Note: the PDK is modified. The flow below ran on IHP SG13G2 with a modified .lib file, in which the cells' delays, pin capacitances and power were randomly rescaled. The results are therefore not those of the original IHP SG13G2. The other PDK files (.lef, .gds, wire RC) are unchanged.

==> config.mk <==
export PLATFORM = ihp-sg13g2
export DESIGN_NAME = emmc_loopback_seq
export DESIGN_NICKNAME = d
export VERILOG_FILES = /design/src/rtl/emmc_loopback_seq.sv
export SDC_FILE = /design/constraint.sdc
export NUM_CORES = 1
export LEC_CHECK = 0
export BUFFER_PORTS_ARGS = -buffer_cell sg13g2_buf_2
export CORE_UTILIZATION = 40
export DETAILED_ROUTE_END_ITERATION = 16
export LIB_FILES = /design/modified/sg13g2_stdcell_typ_1p20V_25C.lib
export SYNTH_ARGS = -nofsm -noshare
export SYNTH_HDL_FRONTEND = slang
export SYNTH_SLANG_ARGS = --single-unit
==> constraint.sdc <==
create_clock -name clk_i -period 7.1 [get_ports clk_i]
set_clock_uncertainty 0.1 [all_clocks]
set_input_delay 0.355 -clock clk_i [delete_from_list [all_inputs] [get_ports clk_i]]
set_output_delay 0.355 -clock clk_i [all_outputs]
set_load 0.02 [all_outputs]
==> src/rtl/emmc_loopback_seq.sv <==
// Write-then-read-back exerciser for emmc_sm: writes an incrementing pattern, reads it back, counts mismatches.
// Latency: start pulse one cycle after go_i; flow paced by emmc_ready_i / emmc_dvalid_i, aborts after TIMEOUT_CYC idle cycles.
module emmc_loopback_seq #(
    parameter int DATA_W        = 16,
    parameter int WORDS_PER_BLK = 256,
    parameter int GAP_CYC       = 16,
    parameter int TIMEOUT_CYC   = 1048576
) (
    input  logic              clk_i,
    input  logic              rst_i,
    input  logic              go_i,
    input  logic [15:0]       blk_cnt_i,
    input  logic [DATA_W-1:0] seed_i,
    output logic              emmc_start_o,
    output logic              emmc_we_o,
    output logic [15:0]       emmc_blk_cnt_o,
    output logic [DATA_W-1:0] emmc_dat_o,
    input  logic              emmc_ready_i,
    input  logic [DATA_W-1:0] emmc_dat_i,
    input  logic              emmc_dvalid_i,
    output logic              busy_o,
    output logic              done_o,
    output logic              pass_o,
    output logic              timeout_o,
    output logic [15:0]       err_cnt_o,
    output logic [31:0]       first_err_idx_o
);

    typedef enum logic [2:0] {
        S_IDLE, S_WR_START, S_WR_DATA, S_GAP, S_RD_START, S_RD_DATA, S_DONE
    } state_t;

    state_t            r_state;
    logic [DATA_W-1:0] r_seed;
    logic [31:0]       r_total;
    logic [31:0]       r_idx;
    logic [31:0]       r_timer;

    logic [31:0]       w_idx_nxt;
    logic              w_last;
    logic [DATA_W-1:0] w_exp;
    logic              w_mis;
    logic              w_to;
    logic              w_gap_end;
    logic [15:0]       w_err_nxt;

    assign w_idx_nxt = r_idx + 32'd1;
    assign w_last    = (w_idx_nxt == r_total);
    assign w_exp     = r_seed + DATA_W'(r_idx);
    assign w_mis     = (emmc_dat_i != w_exp);
    assign w_to      = ((r_timer + 32'd1) == 32'(TIMEOUT_CYC));
    assign w_gap_end = ((r_timer + 32'd1) >= 32'(GAP_CYC));
    assign w_err_nxt = (err_cnt_o == 16'hFFFF) ? err_cnt_o : err_cnt_o + 16'd1;

    always_ff @(posedge clk_i) begin
        if (rst_i) begin
            r_state         <= S_IDLE;
            r_seed          <= '0;
            r_total         <= '0;
            r_idx           <= '0;
            r_timer         <= '0;
            emmc_start_o    <= 1'b0;
            emmc_we_o       <= 1'b0;
            emmc_blk_cnt_o  <= '0;
            emmc_dat_o      <= '0;
            busy_o          <= 1'b0;
            done_o          <= 1'b0;
            pass_o          <= 1'b0;
            timeout_o       <= 1'b0;
            err_cnt_o       <= '0;
            first_err_idx_o <= 32'hFFFF_FFFF;
        end else begin
            emmc_start_o <= 1'b0;
            case (r_state)
                S_IDLE, S_DONE: begin
                    if (go_i) begin
                        r_seed          <= seed_i;
                        emmc_blk_cnt_o  <= blk_cnt_i;
                        r_total         <= 32'(blk_cnt_i) * 32'(WORDS_PER_BLK);
                        r_idx           <= '0;
                        r_timer         <= '0;
                        err_cnt_o       <= '0;
                        first_err_idx_o <= 32'hFFFF_FFFF;
                        timeout_o       <= 1'b0;
                        emmc_dat_o      <= seed_i;
                        if (blk_cnt_i == 16'd0) begin
                            // Empty run completes immediately without touching the card.
                            r_state   <= S_DONE;
                            done_o    <= 1'b1;
                            pass_o    <= 1'b1;
                            busy_o    <= 1'b0;
                            emmc_we_o <= 1'b0;
                        end else begin
                            r_state      <= S_WR_START;
                            emmc_start_o <= 1'b1;
                            emmc_we_o    <= 1'b1;
                            busy_o       <= 1'b1;
                            done_o       <= 1'b0;
                            pass_o       <= 1'b0;
                        end
                    end
                end
                S_WR_START: begin
                    r_state <= S_WR_DATA;
                    r_timer <= '0;
                end
                S_WR_DATA: begin
                    if (emmc_ready_i) begin
                        r_idx      <= w_idx_nxt;
                        emmc_dat_o <= r_seed + DATA_W'(w_idx_nxt);
                        r_timer    <= '0;
                        if (w_last) r_state <= S_GAP;
                    end else if (w_to) begin
                        r_state   <= S_DONE;
                        timeout_o <= 1'b1;
                        pass_o    <= 1'b0;
                        done_o    <= 1'b1;
                        busy_o    <= 1'b0;
                    end else begin
                        r_timer <= r_timer + 32'd1;
                    end
                end
                S_GAP: begin
                    // The timer doubles as the gap counter; it is cleared again on read entry.
                    if (w_gap_end) begin
                        r_state      <= S_RD_START;
                        emmc_start_o <= 1'b1;
                        emmc_we_o    <= 1'b0;
                        r_idx        <= '0;
                        r_timer      <= '0;
                    end else begin
                        r_timer <= r_timer + 32'd1;
                    end
                end
                S_RD_START: begin
                    r_state <= S_RD_DATA;
                    r_timer <= '0;
                end
                S_RD_DATA: begin
                    if (emmc_dvalid_i) begin
                        if (w_mis) begin
                            err_cnt_o <= w_err_nxt;
                            if (err_cnt_o == 16'd0) first_err_idx_o <= r_idx;
                        end
                        r_idx   <= w_idx_nxt;
                        r_timer <= '0;
                        if (w_last) begin
                            r_state <= S_DONE;
                            done_o  <= 1'b1;
                            busy_o  <= 1'b0;
                            pass_o  <= !w_mis && (err_cnt_o == 16'd0);
                        end
                    end else if (w_to) begin
                        r_state   <= S_DONE;
                        timeout_o <= 1'b1;
                        pass_o    <= 1'b0;
                        done_o    <= 1'b1;
                        busy_o    <= 1'b0;
                    end else begin
                        r_timer <= r_timer + 32'd1;
                    end
                end
                default: r_state <= S_IDLE;
            endcase
        end
    end

endmodule

==> ihp-sg13g2_excerpts/config.mk <==
# From ihp-sg13g2/config.mk (excerpt)
# A value set with ?= is a default, which the design's own settings replace.
export DONT_USE_CELLS += \
sg13g2_lgcp_1 \
sg13g2_sighold \
sg13g2_slgcp_1 \
sg13g2_dfrbp_2
export MIN_ROUTING_LAYER    ?= Metal2
export MAX_ROUTING_LAYER    ?= Metal5
==> ihp-sg13g2_excerpts/tech.lef <==
# From ihp-sg13g2/lef/sg13g2_tech.lef (excerpt)
LAYER Metal1
  TYPE ROUTING ;
  DIRECTION HORIZONTAL ;
  PITCH 0.42 ;
  WIDTH 0.16 ;
END Metal1
LAYER Metal2
  TYPE ROUTING ;
  DIRECTION VERTICAL ;
  PITCH 0.48 ;
  WIDTH 0.20 ;
END Metal2
LAYER Metal3
  TYPE ROUTING ;
  DIRECTION HORIZONTAL ;
  PITCH 0.42 ;
  WIDTH 0.20 ;
END Metal3
LAYER Metal4
  TYPE ROUTING ;
  DIRECTION VERTICAL ;
  PITCH 0.48 ;
  WIDTH 0.20 ;
END Metal4
LAYER Metal5
  TYPE ROUTING ;
  DIRECTION HORIZONTAL ;
  PITCH 0.42 ;
  WIDTH 0.20 ;
END Metal5
# From ihp-sg13g2/lef/sg13g2_stdcell.lef (excerpt)
SITE CoreSite
  CLASS CORE ;
  SIZE 0.48 BY 3.78 ;
END CoreSite
==> ihp-sg13g2_excerpts/setRC.tcl <==
# From ihp-sg13g2/setRC.tcl (excerpt)
# kohm/um and pF/um, for estimates until the routed wires are extracted.
set_layer_rc -layer Metal2 -resistance 2.53519E-03 -capacitance 1.69121E-04
set_layer_rc -layer Metal3 -resistance 1.54329E-03 -capacitance 1.82832E-04
set_layer_rc -layer Metal4 -resistance 6.31424E-04 -capacitance 1.66454E-04
set_layer_rc -layer Metal5 -resistance 6.84051E-04 -capacitance 8.57431E-05
set_wire_rc -signal -resistance 2.07259E-03 -capacitance 1.73072E-04
set_wire_rc -clock -resistance 2.48603E-03 -capacitance 1.44812E-04
==> ihp-sg13g2_excerpts/modified/cells.lib <==
/* modified .lib (not the original values) */
/* An excerpt, not the whole library; the values are the modified ones that the flow read. Cells:
   for some kinds of gate, the type with the most total area after synthesis of run 1. Some cells of
   the worst setup path after synthesis of run 1 are included. Some of that path's arcs have their
   delay table, with only the index points near the path's slews and loads. The other tables are
   samples, cut to their first index points. Everything else is left out. */
/* /design/modified/sg13g2_stdcell_typ_1p20V_25C.lib (modified) */
library (sg13g2_stdcell_typ_1p20V_25C) {
  delay_model : table_lookup;
  capacitive_load_unit (1,pf);
  leakage_power_unit : "1pW";
  time_unit : "1ns";
  voltage_unit : "1V";
  input_threshold_pct_fall : 50;
  input_threshold_pct_rise : 50;
  nom_voltage : 1.2;
  output_threshold_pct_fall : 50;
  output_threshold_pct_rise : 50;
  slew_lower_threshold_pct_fall : 20;
  slew_lower_threshold_pct_rise : 20;
  slew_upper_threshold_pct_fall : 80;
  slew_upper_threshold_pct_rise : 80;
  power_lut_template (POWER_7x7ds1) {
    variable_1 : input_transition_time;
    variable_2 : total_output_net_capacitance;
  }
  lu_table_template (TIMING_DELAY_7x7ds1) {
    variable_1 : input_net_transition;
    variable_2 : total_output_net_capacitance;
  }
  power_lut_template (passive_POWER_7x1ds1) {
    variable_1 : input_transition_time;
  }
  cell (sg13g2_a21oi_1) {
    area : 9.072;
    cell_leakage_power : 125.925;
    pin (Y) {
      direction : "output";
      function : "!((A1*A2)+B1)";
      timing () {
        related_pin : "A1";
        timing_sense : negative_unate;
        timing_type : combinational;
        cell_rise (TIMING_DELAY_7x7ds1) {
          index_1 ("0.0186, 0.0966, 0.174");
          index_2 ("0.001, 0.0234, 0.039");
          values ( \
            "0.0379973, 0.144749, 0.217676", \
            "0.0588447, 0.171041, 0.244311", \
            "0.0702566, 0.193146, 0.267349" \
          );
        }
      }
      internal_power () {
        related_pin : "B1";
        rise_power (POWER_7x7ds1) {
          index_1 ("0.0186, 0.0966");
          index_2 ("0.001, 0.0234, 0.039");
          values ( \
            "0.00324103, 0.00388768, 0.00382803", \
            "0.00315512, 0.00352801, 0.00359743" \
          );
        }
      }
    }
    pin (A1) {
      direction : "input";
      capacitance : 0.0029235;
    }
    pin (A2) {
      direction : "input";
      capacitance : 0.00295801;
    }
    pin (B1) {
      direction : "input";
      capacitance : 0.00279194;
    }
  }
  cell (sg13g2_and2_1) {
    area : 9.072;
    cell_leakage_power : 81.1899;
    pin (X) {
      direction : "output";
      function : "(A*B)";
      timing () {
        related_pin : "B";
        timing_sense : positive_unate;
        timing_type : combinational;
        cell_rise (TIMING_DELAY_7x7ds1) {
          index_1 ("0.0186, 0.0966, 0.174");
          index_2 ("0.001, 0.0234");
          values ( \
            "0.0907064, 0.178825", \
            "0.130281, 0.21941", \
            "0.157261, 0.247923" \
          );
        }
      }
    }
    pin (A) {
      direction : "input";
      capacitance : 0.0022883;
    }
    pin (B) {
      direction : "input";
      capacitance : 0.00228251;
    }
  }
  cell (sg13g2_buf_1) {
    area : 7.2576;
    cell_leakage_power : 65.087;
    pin (X) {
      direction : "output";
      function : "A";
    }
    pin (A) {
      direction : "input";
      capacitance : 0.00278397;
    }
  }
  cell (sg13g2_buf_2) {
    area : 9.072;
    pin (X) {
      direction : "output";
      function : "A";
      timing () {
        related_pin : "A";
        timing_sense : positive_unate;
        timing_type : combinational;
        cell_fall (TIMING_DELAY_7x7ds1) {
          index_1 ("0.0186, 0.0966");
          index_2 ("0.001, 0.0468");
          values ( \
            "0.0738677, 0.148307", \
            "0.117768, 0.19378" \
          );
        }
      }
    }
    pin (A) {
      direction : "input";
      capacitance : 0.00322169;
    }
  }
  cell (sg13g2_dfrbpq_1) {
    area : 48.9888;
    cell_leakage_power : 387.992;
    pin (Q) {
      direction : "output";
      function : "IQ";
      timing () {
        related_pin : "CLK";
        timing_sense : non_unate;
        timing_type : rising_edge;
        cell_rise (TIMING_DELAY_7x7ds1) {
          index_1 ("0.0186, 0.0966, 0.174");
          index_2 ("0.039, 0.0648");
          values ( \
            "0.283413, 0.360314", \
            "0.324353, 0.400871", \
            "0.351678, 0.428184" \
          );
        }
      }
    }
    pin (CLK) {
      direction : "input";
      capacitance : 0.00329592;
      internal_power () {
        rise_power (passive_POWER_7x1ds1) {
          index_1 ("0.0186, 0.0966, 0.174");
          values ( \
            "0.0138085, 0.0133256, 0.0133586" \
          );
        }
      }
    }
    pin (D) {
      direction : "input";
      capacitance : 0.00168935;
    }
    pin (RESET_B) {
      direction : "input";
      capacitance : 0.00605313;
    }
    ff (IQ,IQN) {
      clear : "RESET_B'";
      clocked_on : "CLK";
      next_state : "D";
    }
  }
  cell (sg13g2_inv_1) {
    area : 5.4432;
    cell_leakage_power : 41.5821;
    pin (Y) {
      direction : "output";
      function : "!(A)";
      timing () {
        related_pin : "A";
        timing_sense : negative_unate;
        timing_type : combinational;
        cell_rise (TIMING_DELAY_7x7ds1) {
          index_1 ("0.0186, 0.0966");
          index_2 ("0.001, 0.0234");
          values ( \
            "0.0228268, 0.0942356", \
            "0.0442151, 0.141391" \
          );
        }
      }
    }
    pin (A) {
      direction : "input";
      capacitance : 0.00364166;
    }
  }
  cell (sg13g2_mux2_1) {
    area : 18.144;
    cell_leakage_power : 184.754;
    pin (X) {
      direction : "output";
      function : "(!S*A0)+(S*A1)";
      timing () {
        related_pin : "A0";
        timing_sense : positive_unate;
        timing_type : combinational;
        cell_rise (TIMING_DELAY_7x7ds1) {
          index_1 ("0.0186, 0.0966");
          index_2 ("0.001, 0.0234, 0.039");
          values ( \
            "0.0886492, 0.167891, 0.2177", \
            "0.128499, 0.208114, 0.258031" \
          );
        }
      }
    }
    pin (A0) {
      direction : "input";
      capacitance : 0.0025303;
    }
    pin (A1) {
      direction : "input";
      capacitance : 0.002625;
    }
    pin (S) {
      direction : "input";
      capacitance : 0.00459578;
    }
  }
  cell (sg13g2_nand2_1) {
    area : 7.2576;
    cell_leakage_power : 92.62;
    pin (Y) {
      direction : "output";
      function : "!(A*B)";
      timing () {
        related_pin : "B";
        timing_sense : negative_unate;
        timing_type : combinational;
        cell_fall (TIMING_DELAY_7x7ds1) {
          index_1 ("0.0186, 0.0966");
          index_2 ("0.001, 0.0234, 0.039");
          values ( \
            "0.0452286, 0.165346, 0.247498", \
            "0.0770058, 0.212927, 0.296091" \
          );
        }
      }
    }
    pin (A) {
      direction : "input";
      capacitance : 0.00253962;
    }
    pin (B) {
      direction : "input";
      capacitance : 0.00262075;
    }
  }
  cell (sg13g2_nor2_1) {
    area : 7.2576;
    pin (Y) {
      direction : "output";
      function : "!(A+B)";
      timing () {
        related_pin : "B";
        timing_sense : negative_unate;
        timing_type : combinational;
        cell_fall (TIMING_DELAY_7x7ds1) {
          index_1 ("0.0186, 0.0966, 0.174");
          index_2 ("0.001, 0.0234");
          values ( \
            "0.0206224, 0.0693162", \
            "0.0406047, 0.112594", \
            "0.051271, 0.144908" \
          );
        }
      }
    }
    pin (A) {
      direction : "input";
      capacitance : 0.00285824;
    }
    pin (B) {
      direction : "input";
      capacitance : 0.00274392;
    }
  }
  cell (sg13g2_nor3_1) {
    area : 9.072;
    cell_leakage_power : 83.674;
    pin (Y) {
      direction : "output";
      function : "!(A+B+C)";
    }
    pin (A) {
      direction : "input";
      capacitance : 0.00283032;
    }
    pin (B) {
      direction : "input";
      capacitance : 0.00284092;
    }
    pin (C) {
      direction : "input";
      capacitance : 0.00272483;
    }
  }
  cell (sg13g2_o21ai_1) {
    area : 9.072;
    cell_leakage_power : 113.976;
    pin (Y) {
      direction : "output";
      function : "!((A1+A2)*B1)";
      timing () {
        related_pin : "A1";
        timing_sense : negative_unate;
        timing_type : combinational;
        cell_rise (TIMING_DELAY_7x7ds1) {
          index_1 ("0.0186, 0.0966");
          index_2 ("0.001, 0.0234");
          values ( \
            "0.062831, 0.210209", \
            "0.0896274, 0.24067" \
          );
        }
      }
      internal_power () {
        related_pin : "B1";
        rise_power (POWER_7x7ds1) {
          index_1 ("0.0186, 0.0966, 0.174");
          index_2 ("0.001, 0.0234, 0.039");
          values ( \
            "0.00257195, 0.00335189, 0.00334031", \
            "0.00233903, 0.00299344, 0.00305262", \
            "0.00256422, 0.00277375, 0.00298083" \
          );
        }
      }
    }
    pin (A1) {
      direction : "input";
      capacitance : 0.00431558;
    }
    pin (A2) {
      direction : "input";
      capacitance : 0.00427597;
    }
    pin (B1) {
      direction : "input";
      capacitance : 0.00410833;
    }
  }
  cell (sg13g2_or2_1) {
    area : 9.072;
    cell_leakage_power : 85.0223;
    pin (X) {
      direction : "output";
      function : "(A+B)";
      timing () {
        related_pin : "A";
        timing_sense : positive_unate;
        timing_type : combinational;
        cell_rise (TIMING_DELAY_7x7ds1) {
          index_1 ("0.0186, 0.0966, 0.174");
          index_2 ("0.001, 0.0234, 0.039");
          values ( \
            "0.072713, 0.15782, 0.213848", \
            "0.120654, 0.206436, 0.262533", \
            "0.151571, 0.238475, 0.294519" \
          );
        }
      }
    }
    pin (A) {
      direction : "input";
      capacitance : 0.00274031;
    }
    pin (B) {
      direction : "input";
      capacitance : 0.0025498;
    }
  }
  cell (sg13g2_tiehi) {
    area : 7.2576;
    cell_leakage_power : 56.9048;
    pin (L_HI) {
      direction : "output";
      function : "1";
    }
  }
  cell (sg13g2_xnor2_1) {
    area : 14.5152;
    cell_leakage_power : 216.191;
    pin (Y) {
      direction : "output";
      function : "!(A^B)";
      timing () {
        related_pin : "A";
        timing_sense : non_unate;
        timing_type : combinational;
        cell_rise (TIMING_DELAY_7x7ds1) {
          index_1 ("0.0186, 0.0966, 0.174");
          index_2 ("0.001, 0.0234, 0.039");
          values ( \
            "0.0451488, 0.154724, 0.229368", \
            "0.0680084, 0.181424, 0.25637", \
            "0.0822092, 0.204485, 0.280078" \
          );
        }
      }
    }
    pin (A) {
      direction : "input";
      capacitance : 0.00612775;
    }
    pin (B) {
      direction : "input";
      capacitance : 0.00554626;
    }
  }
}
# results with the modified .lib
* Word level (Yosys, flattened, before mapping) *
Cells that the tools add are included.

operators by class
  add/sub/neg operators = 5
  equality and inequality tests = 21
  multiplexer cells = 61
  order comparisons = 1
  reductions and logical operators = 23

operators by type and width
  operator                                                            count
  two-way mux 32 bit                                                  12
  case mux 32 bit (5 select lines)                                    1
  case mux 32 bit (4 select lines)                                    1
  two-way mux 16 bit                                                  6
  adder 32 x 1 -> 32 bit, second input constant                       2
  case mux 16 bit (2 select lines)                                    2
  case mux 32 bit (2 select lines)                                    1
  adder 16 bit                                                        2
  == test 32 x 21 -> 1 bit, second input constant                     1
  == test 32 x 24 -> 1 bit                                            1
  greater-or-equal comparator 32 x 5 -> 1 bit, second input constant  1
  logical NOT 16 bit                                                  2
  two-way mux 3 bit                                                   8
  two-way mux 1 bit                                                   23
  != test 2 bit, second input constant                                9
  case mux 3 bit (6 select lines)                                     1
  adder 16 x 1 -> 16 bit, second input constant                       1
  == test 16 bit, second input constant                               1
  != test 16 bit                                                      1
  AND reduction 5 bit                                                 3
  case mux 1 bit (3 select lines)                                     4
  AND reduction 4 bit                                                 3
  == test 3 bit, second input constant                                3
  == test 3 x 2 -> 1 bit, second input constant                       2
  13 further kinds                                                    20

storage, ports and cells
  bits in registers = 169
  output and inout bits = 86
  logic and storage cells = 125

* Logic depth before layout (Yosys ltp) *
Gate-level depths: netlist of run 1.

  depth in word-level cells = 7
  gate-level depth with buffers = 18
  gate-level depth less buffers = 12

* Worst setup path after synthesis of run 1 *
Ideal clock, no wire load.

  path kind = reg-to-reg
  start = reg err_cnt_o[0]
  end = reg err_cnt_o[3]
  clock period less this slack = 2.789 ns
  buffers on the path = 5
  arrival = 2.551 ns
  path slack = 4.311 ns
  required time = 6.862 ns
  stages on the path, launching flop included = 18
  path through = dfrbpq_1 -> and3_1 -> buf_1 -> and4_1 -> and2_1 -> and2_1 -> buf_1 -> and3_1 -> buf_1 -> and3_1 -> buf_1 -> and3_2 -> and2_1 -> nand2_1 -> buf_2 -> inv_1 -> nor2_1 -> o21ai_1

between the ends
  cells in the longest elaborated chain, start to end = 5

RTL lines
  item                              RTL line  RTL
  from (decl)                       25        output logic [15:0] err_cnt_o,
  from (signal assigned)            142       err_cnt_o <= w_err_nxt;
  adder 16 x 1 -> 16 bit            53        assign w_err_nxt = (err_cnt_o == 16'hFFFF) ? err_cnt_o : err_cnt_o + 16'd1;
  two-way mux 16 bit                53
  two-way mux 16 bit                141       if (w_mis) begin
  two-way mux 16 bit                140       if (emmc_dvalid_i) begin
  case mux 16 bit (2 select lines)  74        case (r_state)

Several ways; a longest one is shown, not always the timed one. The select of a mux whose other input is x is not followed.
A chain may end at the register's enable or synchronous reset.

* Worst setup path in the final report of run 1 *
  start = reg r_idx[3]
  end = reg first_err_idx_o[6]

between the ends
  cells in the longest elaborated chain, start to end = 4

RTL lines
  item                           RTL line  RTL
  from (decl)                    36        logic [31:0] r_idx;
  from (signal assigned)         109       r_idx <= w_idx_nxt;
  from (signal assigned)         145       r_idx <= w_idx_nxt;
  adder 16 bit                   49        assign w_exp = r_seed + DATA_W'(r_idx);
  != test 16 bit                 50        assign w_mis = (emmc_dat_i != w_exp);
  != test 2 bit (no line)        -
  AND reduction 5 bit (no line)  -
  to (signal assigned)           143       if (err_cnt_o == 16'd0) first_err_idx_o <= r_idx;
  to (decl)                      26        output logic [31:0] first_err_idx_o

Every way passes these cells.

* Cells and area after synthesis of run 1, for the excerpt's cell types *
instances and area
  library cell      count  total area (um^2)
  dfrbpq_1          169    8279.1
  a21oi_1           168    1524.1
  o21ai_1           139    1261.0
  nand2_1           163    1183.0
  nor3_1            121    1097.7
  nor2_1            136    987.0
  buf_1             129    936.2
  xnor2_1           46     667.7
  and2_1            47     426.4
  inv_1             49     266.7
  or2_1             19     172.4
  mux2_1            8      145.2
  buf_2             11     99.8
  tiehi             1      7.3
  other types (18)  338    3971.7
  all cells         1544   21025.2

* Worst setup path after synthesis of run 1, arc by arc *
Ideal clock, no wire load.

start of the path
  path kind = reg-to-reg
  clock arrival at the launching flip-flop = 0.0000 ns

arc by arc
  library cell  pins      edge in and out  slew at the input (ns)  fanout  load capacitance (pF)  cell delay (ns)
  dfrbpq_1      CLK to Q  rise to rise     0.0000                  8       0.0394                 0.2748
  and3_1        A to X    rise to rise     0.1789                  1       0.0028                 0.1948
  buf_1         A to X    rise to rise     0.0460                  5       0.0119                 0.1131
  and4_1        C to X    rise to rise     0.0711                  3       0.0094                 0.2382
  and2_1        B to X    rise to rise     0.0839                  3       0.0094                 0.1573
  and2_1        B to X    rise to rise     0.0700                  1       0.0028                 0.1240
  buf_1         A to X    rise to rise     0.0387                  4       0.0117                 0.1087
  and3_1        C to X    rise to rise     0.0701                  1       0.0028                 0.1642
  buf_1         A to X    rise to rise     0.0450                  4       0.0117                 0.1119
  and3_1        C to X    rise to rise     0.0703                  1       0.0028                 0.1643
  buf_1         A to X    rise to rise     0.0445                  4       0.0121                 0.1131
  and3_2        C to X    rise to rise     0.0721                  3       0.0083                 0.2046
  and2_1        B to X    rise to rise     0.0608                  2       0.0055                 0.1298
  nand2_1       B to Y    rise to fall     0.0513                  1       0.0032                 0.0708
  buf_2         A to X    fall to fall     0.0694                  10      0.0395                 0.1659
  inv_1         A to Y    fall to rise     0.0872                  2       0.0056                 0.0611
  nor2_1        B to Y    rise to fall     0.0492                  4       0.0168                 0.0692
  o21ai_1       A1 to Y   fall to rise     0.0704                  1       0.0017                 0.0852

at the end point
  arrival = 2.5511 ns
  required time = 6.8619 ns
  path slack = 4.3108 ns

# results with the modified .lib
==> out/qor.csv, run 1 <==
metric;value;unit
status;complete, but fails checks;
violations;max-fanout violations;
post_cts_resized;0;
syn-cell-area;21000;µm²
arrival;4.05;ns
ys_ff_latch;169;
fp-row-count;60;
drtIter0Drc;749;
hold_violations;0;
coreArea;51900;µm²
die-area;69800;µm²
cp_max_fo;8;
grtUsageTotal;9.27;%
slowest_delay;0.30;ns
r2r_cells;18;
setup-tns-final;0;ns
slowest_stage;o21ai_1;
nets;1968;
htree_levels;5;
io_pins;139;
die_h;264;µm
cts_max_path_buffers;3;
nWellTaps;0;
power.leakage;1670;nW
drv_slew;0;
viasPerCell;6.21;
synth_top_area_share;39.4;%
start_kind;flip-flop;
place.gp.congestion;0.519;
die_width;264;µm
start_util;40.5;%
wl_metal4;2.10;mm
port_buffers;138;
max-vdd-ir-drop;0.00869;V
wl;50.1;mm
worst_setup_path_end_kind;flip-flop;
dr.pass1.iters;4;
r2r_setup_slack;3.33;ns
synth_common_cells;169 x dfrbpq_1, 168 x a21oi_1, 163 x nand2_1;
postCtsSetupBuffers;0;
drv_fanout;1;
fmax;265;MHz
first_global_vias;11700;
critical_path.top_delay_family;buffers and inverters;
ant_nets;0;
crit_end;first_err_idx_o[6];
clk_latency;0.52;ns
cts_tree;done;
layout-drive-gt1-share;10.0;%
root_buffer;buf_8;
setup_viol;0;
antenna_found_initial;0;
critical_path_class;flip-flop to flip-flop;
postSynthCellCount;1544;
reg2reg_from;r_idx[3];
tightestPinTransition;0.554;ns
clk_pin_slew;0.04;ns
drt-wirelength-per-cell;26.1;µm
grt_max_degree;17;
hold_class;primary input to flip-flop;
highest_layer;Metal5;
dp_cells;1832;
grt_overflow;0;
post-route-drc-count;0;
slew_headroom;77.9;%
period_share;53.1;%
cts_sinks;169;
grt_first_pass_wirelength;76.8;mm
vias;11900;
cp_num_cells;18;
crit_start;r_idx[3];
rsz0062_at_grt;false;
crit_top_cell;buf_1;
cp_cell_sequence;buf_1, nand2_1, a221oi_1, nor3_1, o21ai_1, a21oi_1, a221oi_1, or4_1, and4_1, nor4_1, a221oi_1, buf_1, buf_1, buf_1, buf_1, buf_1, nor3_1, a21oi_1;
synth-seq-area-share;39.4;%
synth_cell_types;32;
cts_hold_buf;32;
yosysTopAreaCell;dfrbpq_1;
cp_data_required_time;7.38;ns
syn_to_final_growth;20.6;%
path_buf_inv;6;
final_cells;1922;
wl_metal3;23.0;mm
synth.most_common_cell;dfrbpq_1;
hpwl;39.5;mm
yosys-top-cells-area;dfrbpq_1 39%, a21oi_1 7.2%, o21ai_1 6.0%;
min_period;3.77;ns
max-cap-violations;0;
syn_avg_cell_area;13.6;µm²
num-fill-cells;3142;
wl_metal2;25.0;mm
antenna_cells;0;
numCtsBuffers;49;
p_per_area;152;nW/µm²
timing.rr.end;first_err_idx_o[6];
ys.flop_type;dfrbpq_1;
synth_warnings;1;
[cells by family (layout without fill, tap and decap cells)]
family                 count (synthesis)  in the layout  synth area share, %
buffers and inverters                194            404                 6.71
other                                  1            169               0.0345
AND/OR/NAND/NOR                      693            693                 29.2
multiplexers                           8              8                0.690
XOR/XNOR                              69             69                 4.76
AO/OA/AOI/OAI                        410            410                 19.3
flip-flops                           169            169                 39.4
[sequential cells by signal, summed over array words and instances, names as in the netlist, 3 cells and up]
register and flops:
r_idx 32, r_state 3, first_err_idx_o 32, err_cnt_o 16, emmc_dat_o 16, r_timer 32, r_seed 16, emmc_blk_cnt_o 16
[metrics by stage]
stage               area [µm²]  power (W)  hold slack (ns)  utilization, %  setup WS [ns]
floorplan                22200    0.00239            0.193               -           4.31
global placement         23300    0.00263            0.205            44.8           3.57
detailed placement       23300    0.00265            0.204            44.8           3.40
CTS                      25400    0.00387           0.0459            48.8           3.37
global route             25400    0.00401           0.0606            48.8           2.97
finish                   25400    0.00386           0.0631            48.8           3.33
[placed cells by master (no fill, tap or decap), drive strengths merged, types with 46 or more instances in the layout]
master / count
dfrbpq: 169
xnor2: 46
nor3: 121
o21ai: 139
a22oi: 49
a21oi: 168
nor2: 136
buf: 314
tiehi: 169
inv: 58
and2: 47
nand2: 163
[worst reg2reg max path, stage by stage (launching register included)]
cell and delay, ns:
dfrbpq_1 0.29, buf_1 0.26, nand2_1 0.13, a221oi_1 0.13, nor3_1 0.11, o21ai_1 0.30
a21oi_1 0.16, a221oi_1 0.19, or4_1 0.21, and4_1 0.24, nor4_1 0.07, a221oi_1 0.22
buf_1 0.27, buf_1 0.22, buf_1 0.22, buf_1 0.21, buf_1 0.19, nor3_1 0.05
a21oi_1 0.06
[worst min path at each step]
stage,from,depth (start not counted),to,slack [ns]
finish,seed_i[13],4,r_seed[13],0.06
CTS,seed_i[13],4,r_seed[13],0.05
detailed placement,busy_o,2,busy_o,0.20
global placement,emmc_dat_o[1],2,emmc_dat_o[1],0.20
floorplan,r_idx[28],2,r_idx[28],0.19
global route,seed_i[13],4,r_seed[13],0.06
[cell type report]
class / count / area, µm² / area share [%]
clock buffers: 49 / 1500 / 5.93
clock inverters: 9 / 49.0 / 0.193
inverters: 49 / 267 / 1.05
multi-input cells: 1180 / 11300 / 44.7
flip-flops and latches: 169 / 8280 / 32.7
tie cells: 169 / 1230 / 4.84
repair buffers: 297 / 2700 / 10.6
[layer usage]
layer | up-vias | global-route usage, %
Metal1 | 6105 | -
Metal2 | 5437 | 22.1
Metal3 | 383 | 15.4
Metal4 | 6 | 0.234
Metal5 | - | 0
[power by group]
group / internal [W] / switching, W
registers: 0.00173 / 0.0000630
logic: 0.000347 / 0.000511
clock network: 0.000828 / 0.000383
Note: power is estimated with default switching activity, not from simulation.
==> run 2, diff against run 1 <==
Settings changed: ABC_AREA set to 1.
Clock period 7.1 ns to 3.3 ns, I/O delays scaled along.
# results with the modified .lib
==> run 2 against run 1 <==
Effect of this change: the flow still finishes with violations (max-fanout violations); first-iteration DRC count fell by 41%; die area fell by 2.4%; sequential share of layout area barely moved; synthesized cell count fell by 1.4%; maximum frequency rose by 23%; synthesized area fell by 2.7%; hold slack improved by 0.083 ns.
==> out/qor.csv, run 2 <==
metric;value;unit;change
dpl_cell_area;23000;µm²;-1.1%
grt_first_pass_wirelength;70.1;mm;-8.7%
power.total;0.0110;W;+190%
arrival;3.34;ns;-0.71 ns
root_buffer;buf_8;;
max-cap-violations;0;;unchanged
die_h;261;µm;-1.2%
layout-drive-gt1-share;16.4;%;+6.3 points
p_per_area;434;nW/µm²;+190%
fin_util;50.5;%;+1.7 points
tightestPinTransition;0.547;ns;-0.00666 ns
mostFrequentLayoutCell;nor2_1;;
numCtsBuffers;49;;unchanged
critical_path_class;flip-flop to flip-flop;;
cp_data_required_time;3.57;ns;-3.81 ns
fp-row-count;59;;-1.7%
wl_metal4;1.07;mm;-49%
hold_violations;0;;unchanged
synth_warnings;1;;unchanged
wl;45.3;mm;-9.6%
cts_sinks;169;;unchanged
start_util;40.7;%;+0.16 points
ys.flop_type;dfrbpq_1;;
grtUsageTotal;8.59;%;-0.68 points
place.gp.congestion;0.483;;-6.9%
slew_headroom;78.2;%;+0.27 points
die-area;68200;µm²;-2.4%
antenna_cells;0;;unchanged
htree_levels;5;;unchanged
reg_top3;first_err_idx_o: 32 flops, r_idx: 32 flops, r_timer: 32 flops;;
violations;max-fanout violations;;
final_cell_area;25400;µm²;+0.19%
yosysTopAreaCell;dfrbpq_1;;
rsz0062_at_grt;true;;
port_buffers;138;;unchanged
synth-seq-area-share;40.5;%;+1.1 points
wl_metal2;24.6;mm;-1.9%
cts_max_path_buffers;3;;unchanged
synth_common_cells;328 x nor2_1, 202 x inv_1, 169 x dfrbpq_1;;
start_kind;flip-flop;;
whs;0.146;ns;+0.0833 ns
synth.most_common_cell;nor2_1;;
max-vdd-ir-drop;0.00672;V;-23%
die_width;261;µm;-1.2%
cts_tree;done;;
antenna_found_initial;0;;unchanged
status;complete, but fails checks;;
cp_max_fo;6;;-2
first_global_vias;10900;;-6.4%
dr.pass1.iters;4;;unchanged
synth_cell_types;32;;unchanged
power.leakage;1590;nW;-5.1%
io_pins;139;;unchanged
grt_overflow;0;;unchanged
ys_ff_latch;169;;unchanged
vias;10700;;-11%
yosys-top-cells-area;dfrbpq_1 40%, nor2_1 12%, xnor2_1 7.7%;;
syn_avg_cell_area;13.4;µm²;-1.4%
drtIter0Drc;439;;-41%
clk_pin_slew;0.04;ns;about the same
clk_latency;0.51;ns;about the same
highest_layer;Metal4;;
min_period;3.06;ns;-0.704 ns
period_share;92.8;%;+40 points
grt_max_degree;17;;unchanged
postSynthCellCount;1523;;-1.4%
ant_nets;0;;unchanged
post-route-drc-count;0;;unchanged
hpwl;36.1;mm;-8.7%
setup-tns-final;0;ns;unchanged
nWellTaps;0;;unchanged
coreArea;50300;µm²;-3.1%
fmax;326;MHz;+23%
worst_setup_path_end_kind;flip-flop;;
hold_class;primary input to flip-flop;;
drv_fanout;1;;unchanged
wl_metal3;19.7;mm;-14%
layout.cells.most_common_list;323 x nor2_1, 208 x inv_1, 169 x tiehi;;
drt-wirelength-per-cell;23.1;µm;-12%
syn-cell-area;20500;µm²;-2.7%
nets;2011;;+2.2%
setup_viol;0;;unchanged
drv_slew;0;;unchanged
syn_to_final_growth;24.2;%;
synth_top_area_share;40.5;%;+1.1 points
viasPerCell;5.43;;-12%
## run 2: logic make-up after synthesis
kind of cell	synth area share, %
buf+inv	9.12
other cells	0.0355
xor+xnor	9.30
flops	40.5
compound gates	11.6
simple gates	29.5
## run 2: per-stage QoR
step | cells | setup WS, ns
floorplan | 1691 | 0.461
global placement | 1860 | -0.00220
detailed placement | 1860 | -0.0907
CTS | 1954 | 0.00896
global route | 1965 | -0.0543
finish | 1965 | 0.237
## run 2: routing by layer
layer   vias to the layer above  GRT usage, %
Metal1                     5733             -
Metal2                     4770          21.3
Metal4                        0         0.108
Metal5                        -             0
Metal3                      175          13.7
## run 2: path summary, 6_finish.rpt
| kind | to | slack [ns] | cells past startpoint | start |
|---|---|---|---|---|
| hold / removal | pass_o | 0.15 | 8 | emmc_dat_i[13] |
| hold reg to reg | r_timer[3] | 0.20 | 2 | r_timer[3] |
| setup reg to reg | pass_o | 0.24 | 19 | r_idx[1] |
| setup / recovery | pass_o | 0.24 | 19 | r_idx[1] |
## run 2: critical path: stages, from the launching register on
cell and delay, ns:
dfrbpq_2 0.24, nand2_2 0.09, nor4_2 0.18, nand3_1 0.19, nor4_2 0.29, nand3_1 0.28, nor4_2 0.19, nand3_1 0.22
nor2_1 0.09, nand2_1 0.12, nor3_1 0.13, nand2_1 0.11, xnor2_1 0.10, nand2_1 0.10, nor2_2 0.10, a21oi_1 0.09
nor2_2 0.12, inv_2 0.06, nor2b_1 0.08, nor3_2 0.04
## run 2: report_power, final
group / total (W) / switching (W) / internal (W)
sequential: 0.00468 / 0.000323 / 0.00436
combinational: 0.00376 / 0.00216 / 0.00160
clock: 0.00259 / 0.000808 / 0.00178
## run 2: cell type report
cell class / instances / area [µm²]
Clock inverter: 9 / 49.0
Inverter: 204 / 1120
Tie cell: 169 / 1230
Multi-Input combinational cell: 1075 / 10400
Fill cell: 2991 / 24900
Clock buffer: 49 / 1500
Timing Repair Buffer: 290 / 2790
Sequential cell: 169 / 8290
## run 2: repair_timing
action,CTS,global route
hold buffers,36,0
pin swaps,0,17
resized for setup,3,32
setup buffers,0,11
hold endpoints to repair,58,0
gates cloned,0,0
endpoints found under the setup margin,9,96
==> run 3, diff against run 2 <==
Clock period 3.3 ns to 3.06 ns, I/O delays scaled along.
# results with the modified .lib
==> run 3 against run 2 <==
Effect of this change: the run still ends with max-fanout violations unresolved; cell count up 1.4%; wire length about the same; core utilization up 0.85 points; clock-buffer cell count unchanged; sequential power up 7.7%; die area unchanged; critical path depth up 1; sequential share of layout area down 0.51 points; via count up 0.68%; highest routed layer unchanged.
==> out/qor.csv, run 3 (synthesis results as in run 2) <==
metric;value;unit;change
grt_max_degree;17;;unchanged
worst_setup_path_end_kind;flip-flop;;
viasPerCell;5.40;;-0.68%
critical_path_class;flip-flop to flip-flop;;
fmax;335;MHz;+2.5%
dp_cells;1880;;+1.1%
clk_latency;0.51;ns;about the same
min_period;2.99;ns;-0.0747 ns
cp_max_fo;8;;+2
layout-drive-gt1-share;18.8;%;+2.4 points
dr.pass1.iters;4;;unchanged
die-area;68200;µm²;unchanged
hold_violations;0;;unchanged
rsz0062_at_grt;true;;
die_h;261;µm;unchanged
grt_overflow;0;;unchanged
tightestPinTransition;0.517;ns;-0.0309 ns
violations;max-fanout violations;;
antenna_found_initial;0;;unchanged
max-vdd-ir-drop;0.00816;V;+21%
post-route-drc-count;0;;unchanged
cp_data_required_time;3.32;ns;-0.25 ns
first_global_vias;11000;;+0.56%
reg_top3;first_err_idx_o: 32 flops, r_idx: 32 flops, r_timer: 32 flops;;
io_pins;139;;unchanged
max-cap-violations;0;;unchanged
drv_slew;0;;unchanged
antenna_cells;0;;unchanged
wl_metal3;20.0;mm;+1.5%
place.gp.congestion;0.482;;about the same
slew_headroom;79.4;%;+1.2 points
status;complete, but fails checks;;
dpl_cell_area;23200;µm²;+0.67%
hpwl;35.8;mm;-0.80%
ant_nets;0;;unchanged
drt-wirelength-per-cell;22.8;µm;-1.3%
cts_sinks;169;;unchanged
mostFrequentLayoutCell;nor2_1;;
final_cell_area;25800;µm²;+1.7%
cts_max_path_buffers;3;;unchanged
fp-row-count;59;;unchanged
clk_pin_slew;0.04;ns;about the same
hold_class;primary input to flip-flop;;
syn_to_final_growth;26.3;%;
numCtsBuffers;49;;unchanged
coreArea;50300;µm²;unchanged
grt_first_pass_wirelength;70.7;mm;+0.81%
grtUsageTotal;8.68;%;+0.094 points
nWellTaps;0;;unchanged
p_per_area;466;nW/µm²;+7.4%
nets;2038;;+1.3%
fin_util;51.3;%;+0.85 points
whs;0.0510;ns;-0.0955 ns
drv_fanout;1;;unchanged
wl;45.4;mm;about the same
power.leakage;1550;nW;-2.3%
start_kind;flip-flop;;
grt_use_metal3;14.0;%;+0.33 points
metal2_usage;21.4;%;+0.032 points
die_width;261;µm;unchanged
root_buffer;buf_8;;
cts_tree;done;;
wl_metal2;24.4;mm;-0.68%
final_cells;1992;;+1.4%
wl_metal4;965;µm;-9.6%
drtIter0Drc;502;;+14%
num-fill-cells;3013;;+0.74%
period_share;97.7;%;+4.8 points
hold_depth;6;;-2
power.total;0.0120;W;+9.2%
htree_levels;5;;unchanged
setup_viol;0;;unchanged
r2r_cells;20;;+1
port_buffers;138;;unchanged
arrival;3.25;ns;-0.09 ns
layout.cells.most_common_list;309 x nor2_1, 203 x inv_1, 169 x tiehi;;
vias;10800;;+0.68%
metal4_usage;0.0760;%;-0.032 points
start_util;40.7;%;unchanged
top_usage_layer;Metal2;;
[run 3: changes by cell type in the layout (fill, tap and decap cells not counted), moves of 5 or more]
| cell | before | now |
|---|---|---|
| buf_1 | 98 | 113 |
| nor2_1 | 323 | 309 |
| nor2_2 | 28 | 42 |
| buf_2 | 148 | 156 |
| a21oi_1 | 152 | 146 |
| a21oi_2 | 2 | 8 |
| inv_1 | 208 | 203 |
| inv_2 | 4 | 9 |
[run 3: path summary, 6_finish.rpt]
check	start	endpoint	slack, ns
setup / recovery	r_timer[1]	r_idx[25]	0.07
hold / removal	go_i	r_timer[18]	0.05
setup reg to reg	r_timer[1]	r_idx[25]	0.07
hold reg to reg	emmc_dat_o[0]	emmc_dat_o[0]	0.21
[run 3: per-layer routing]
metal   share of wire (%)  up-vias
Metal1                  -     5792
Metal4                2.1        0
Metal2                 54     4774
Metal3                 44      185
Metal5                  0        -
[run 3: worst max-delay path, cell delays in order (launching register included)]
cell      delay [ns]
dfrbpq_2        0.21
nand2_2         0.09
nor4_2          0.15
nand3_1         0.22
nor4_2          0.18
nand2_2         0.10
nor4_2          0.14
nand2_2         0.20
nor4_2          0.15
nand2_2         0.24
nor2_2          0.13
xnor2_1         0.10
nand2_2         0.08
nor2_2          0.06
nand2_2         0.07
nor3_2          0.10
a21oi_2         0.09
nand2_2         0.18
buf_8           0.18
nor2_2          0.04
nor3_2          0.06
[run 3: power by group]
group / internal, W / total, W / switching [W]
clock network: 0.00192 / 0.00279 / 0.000867
registers: 0.00470 / 0.00504 / 0.000339
logic: 0.00184 / 0.00422 / 0.00238
[run 3: metrics by stage]
step	worst slack (ns)	TNS, ns
detailed placement	-0.161	-4.01
CTS	0.00440	0
finish	0.0712	0
global placement	-0.0632	-0.185
floorplan	0.221	0
global route	-0.210	-9.56
[run 3: repair_timing]
| action | in CTS | in global routing |
|---|---|---|
| endpoints found under the hold margin | 56 | 0 |
| hold buffers | 35 | 0 |
| pin swaps | 2 | 17 |
| setup buffers | 2 | 17 |
| resized for setup | 8 | 82 |
| endpoints found under the setup margin | 50 | 109 |
[run 3: layout make-up]
type / instances / area, µm² / share of cell area [%]
clock inverters: 9 / 49.0 / 0.190
multi-input cells: 1075 / 10600 / 40.9
inverters: 204 / 1130 / 4.38
flip-flops and latches: 169 / 8300 / 32.1
clock buffers: 49 / 1500 / 5.82
tie cells: 169 / 1230 / 4.75
repair buffers: 317 / 3070 / 11.9
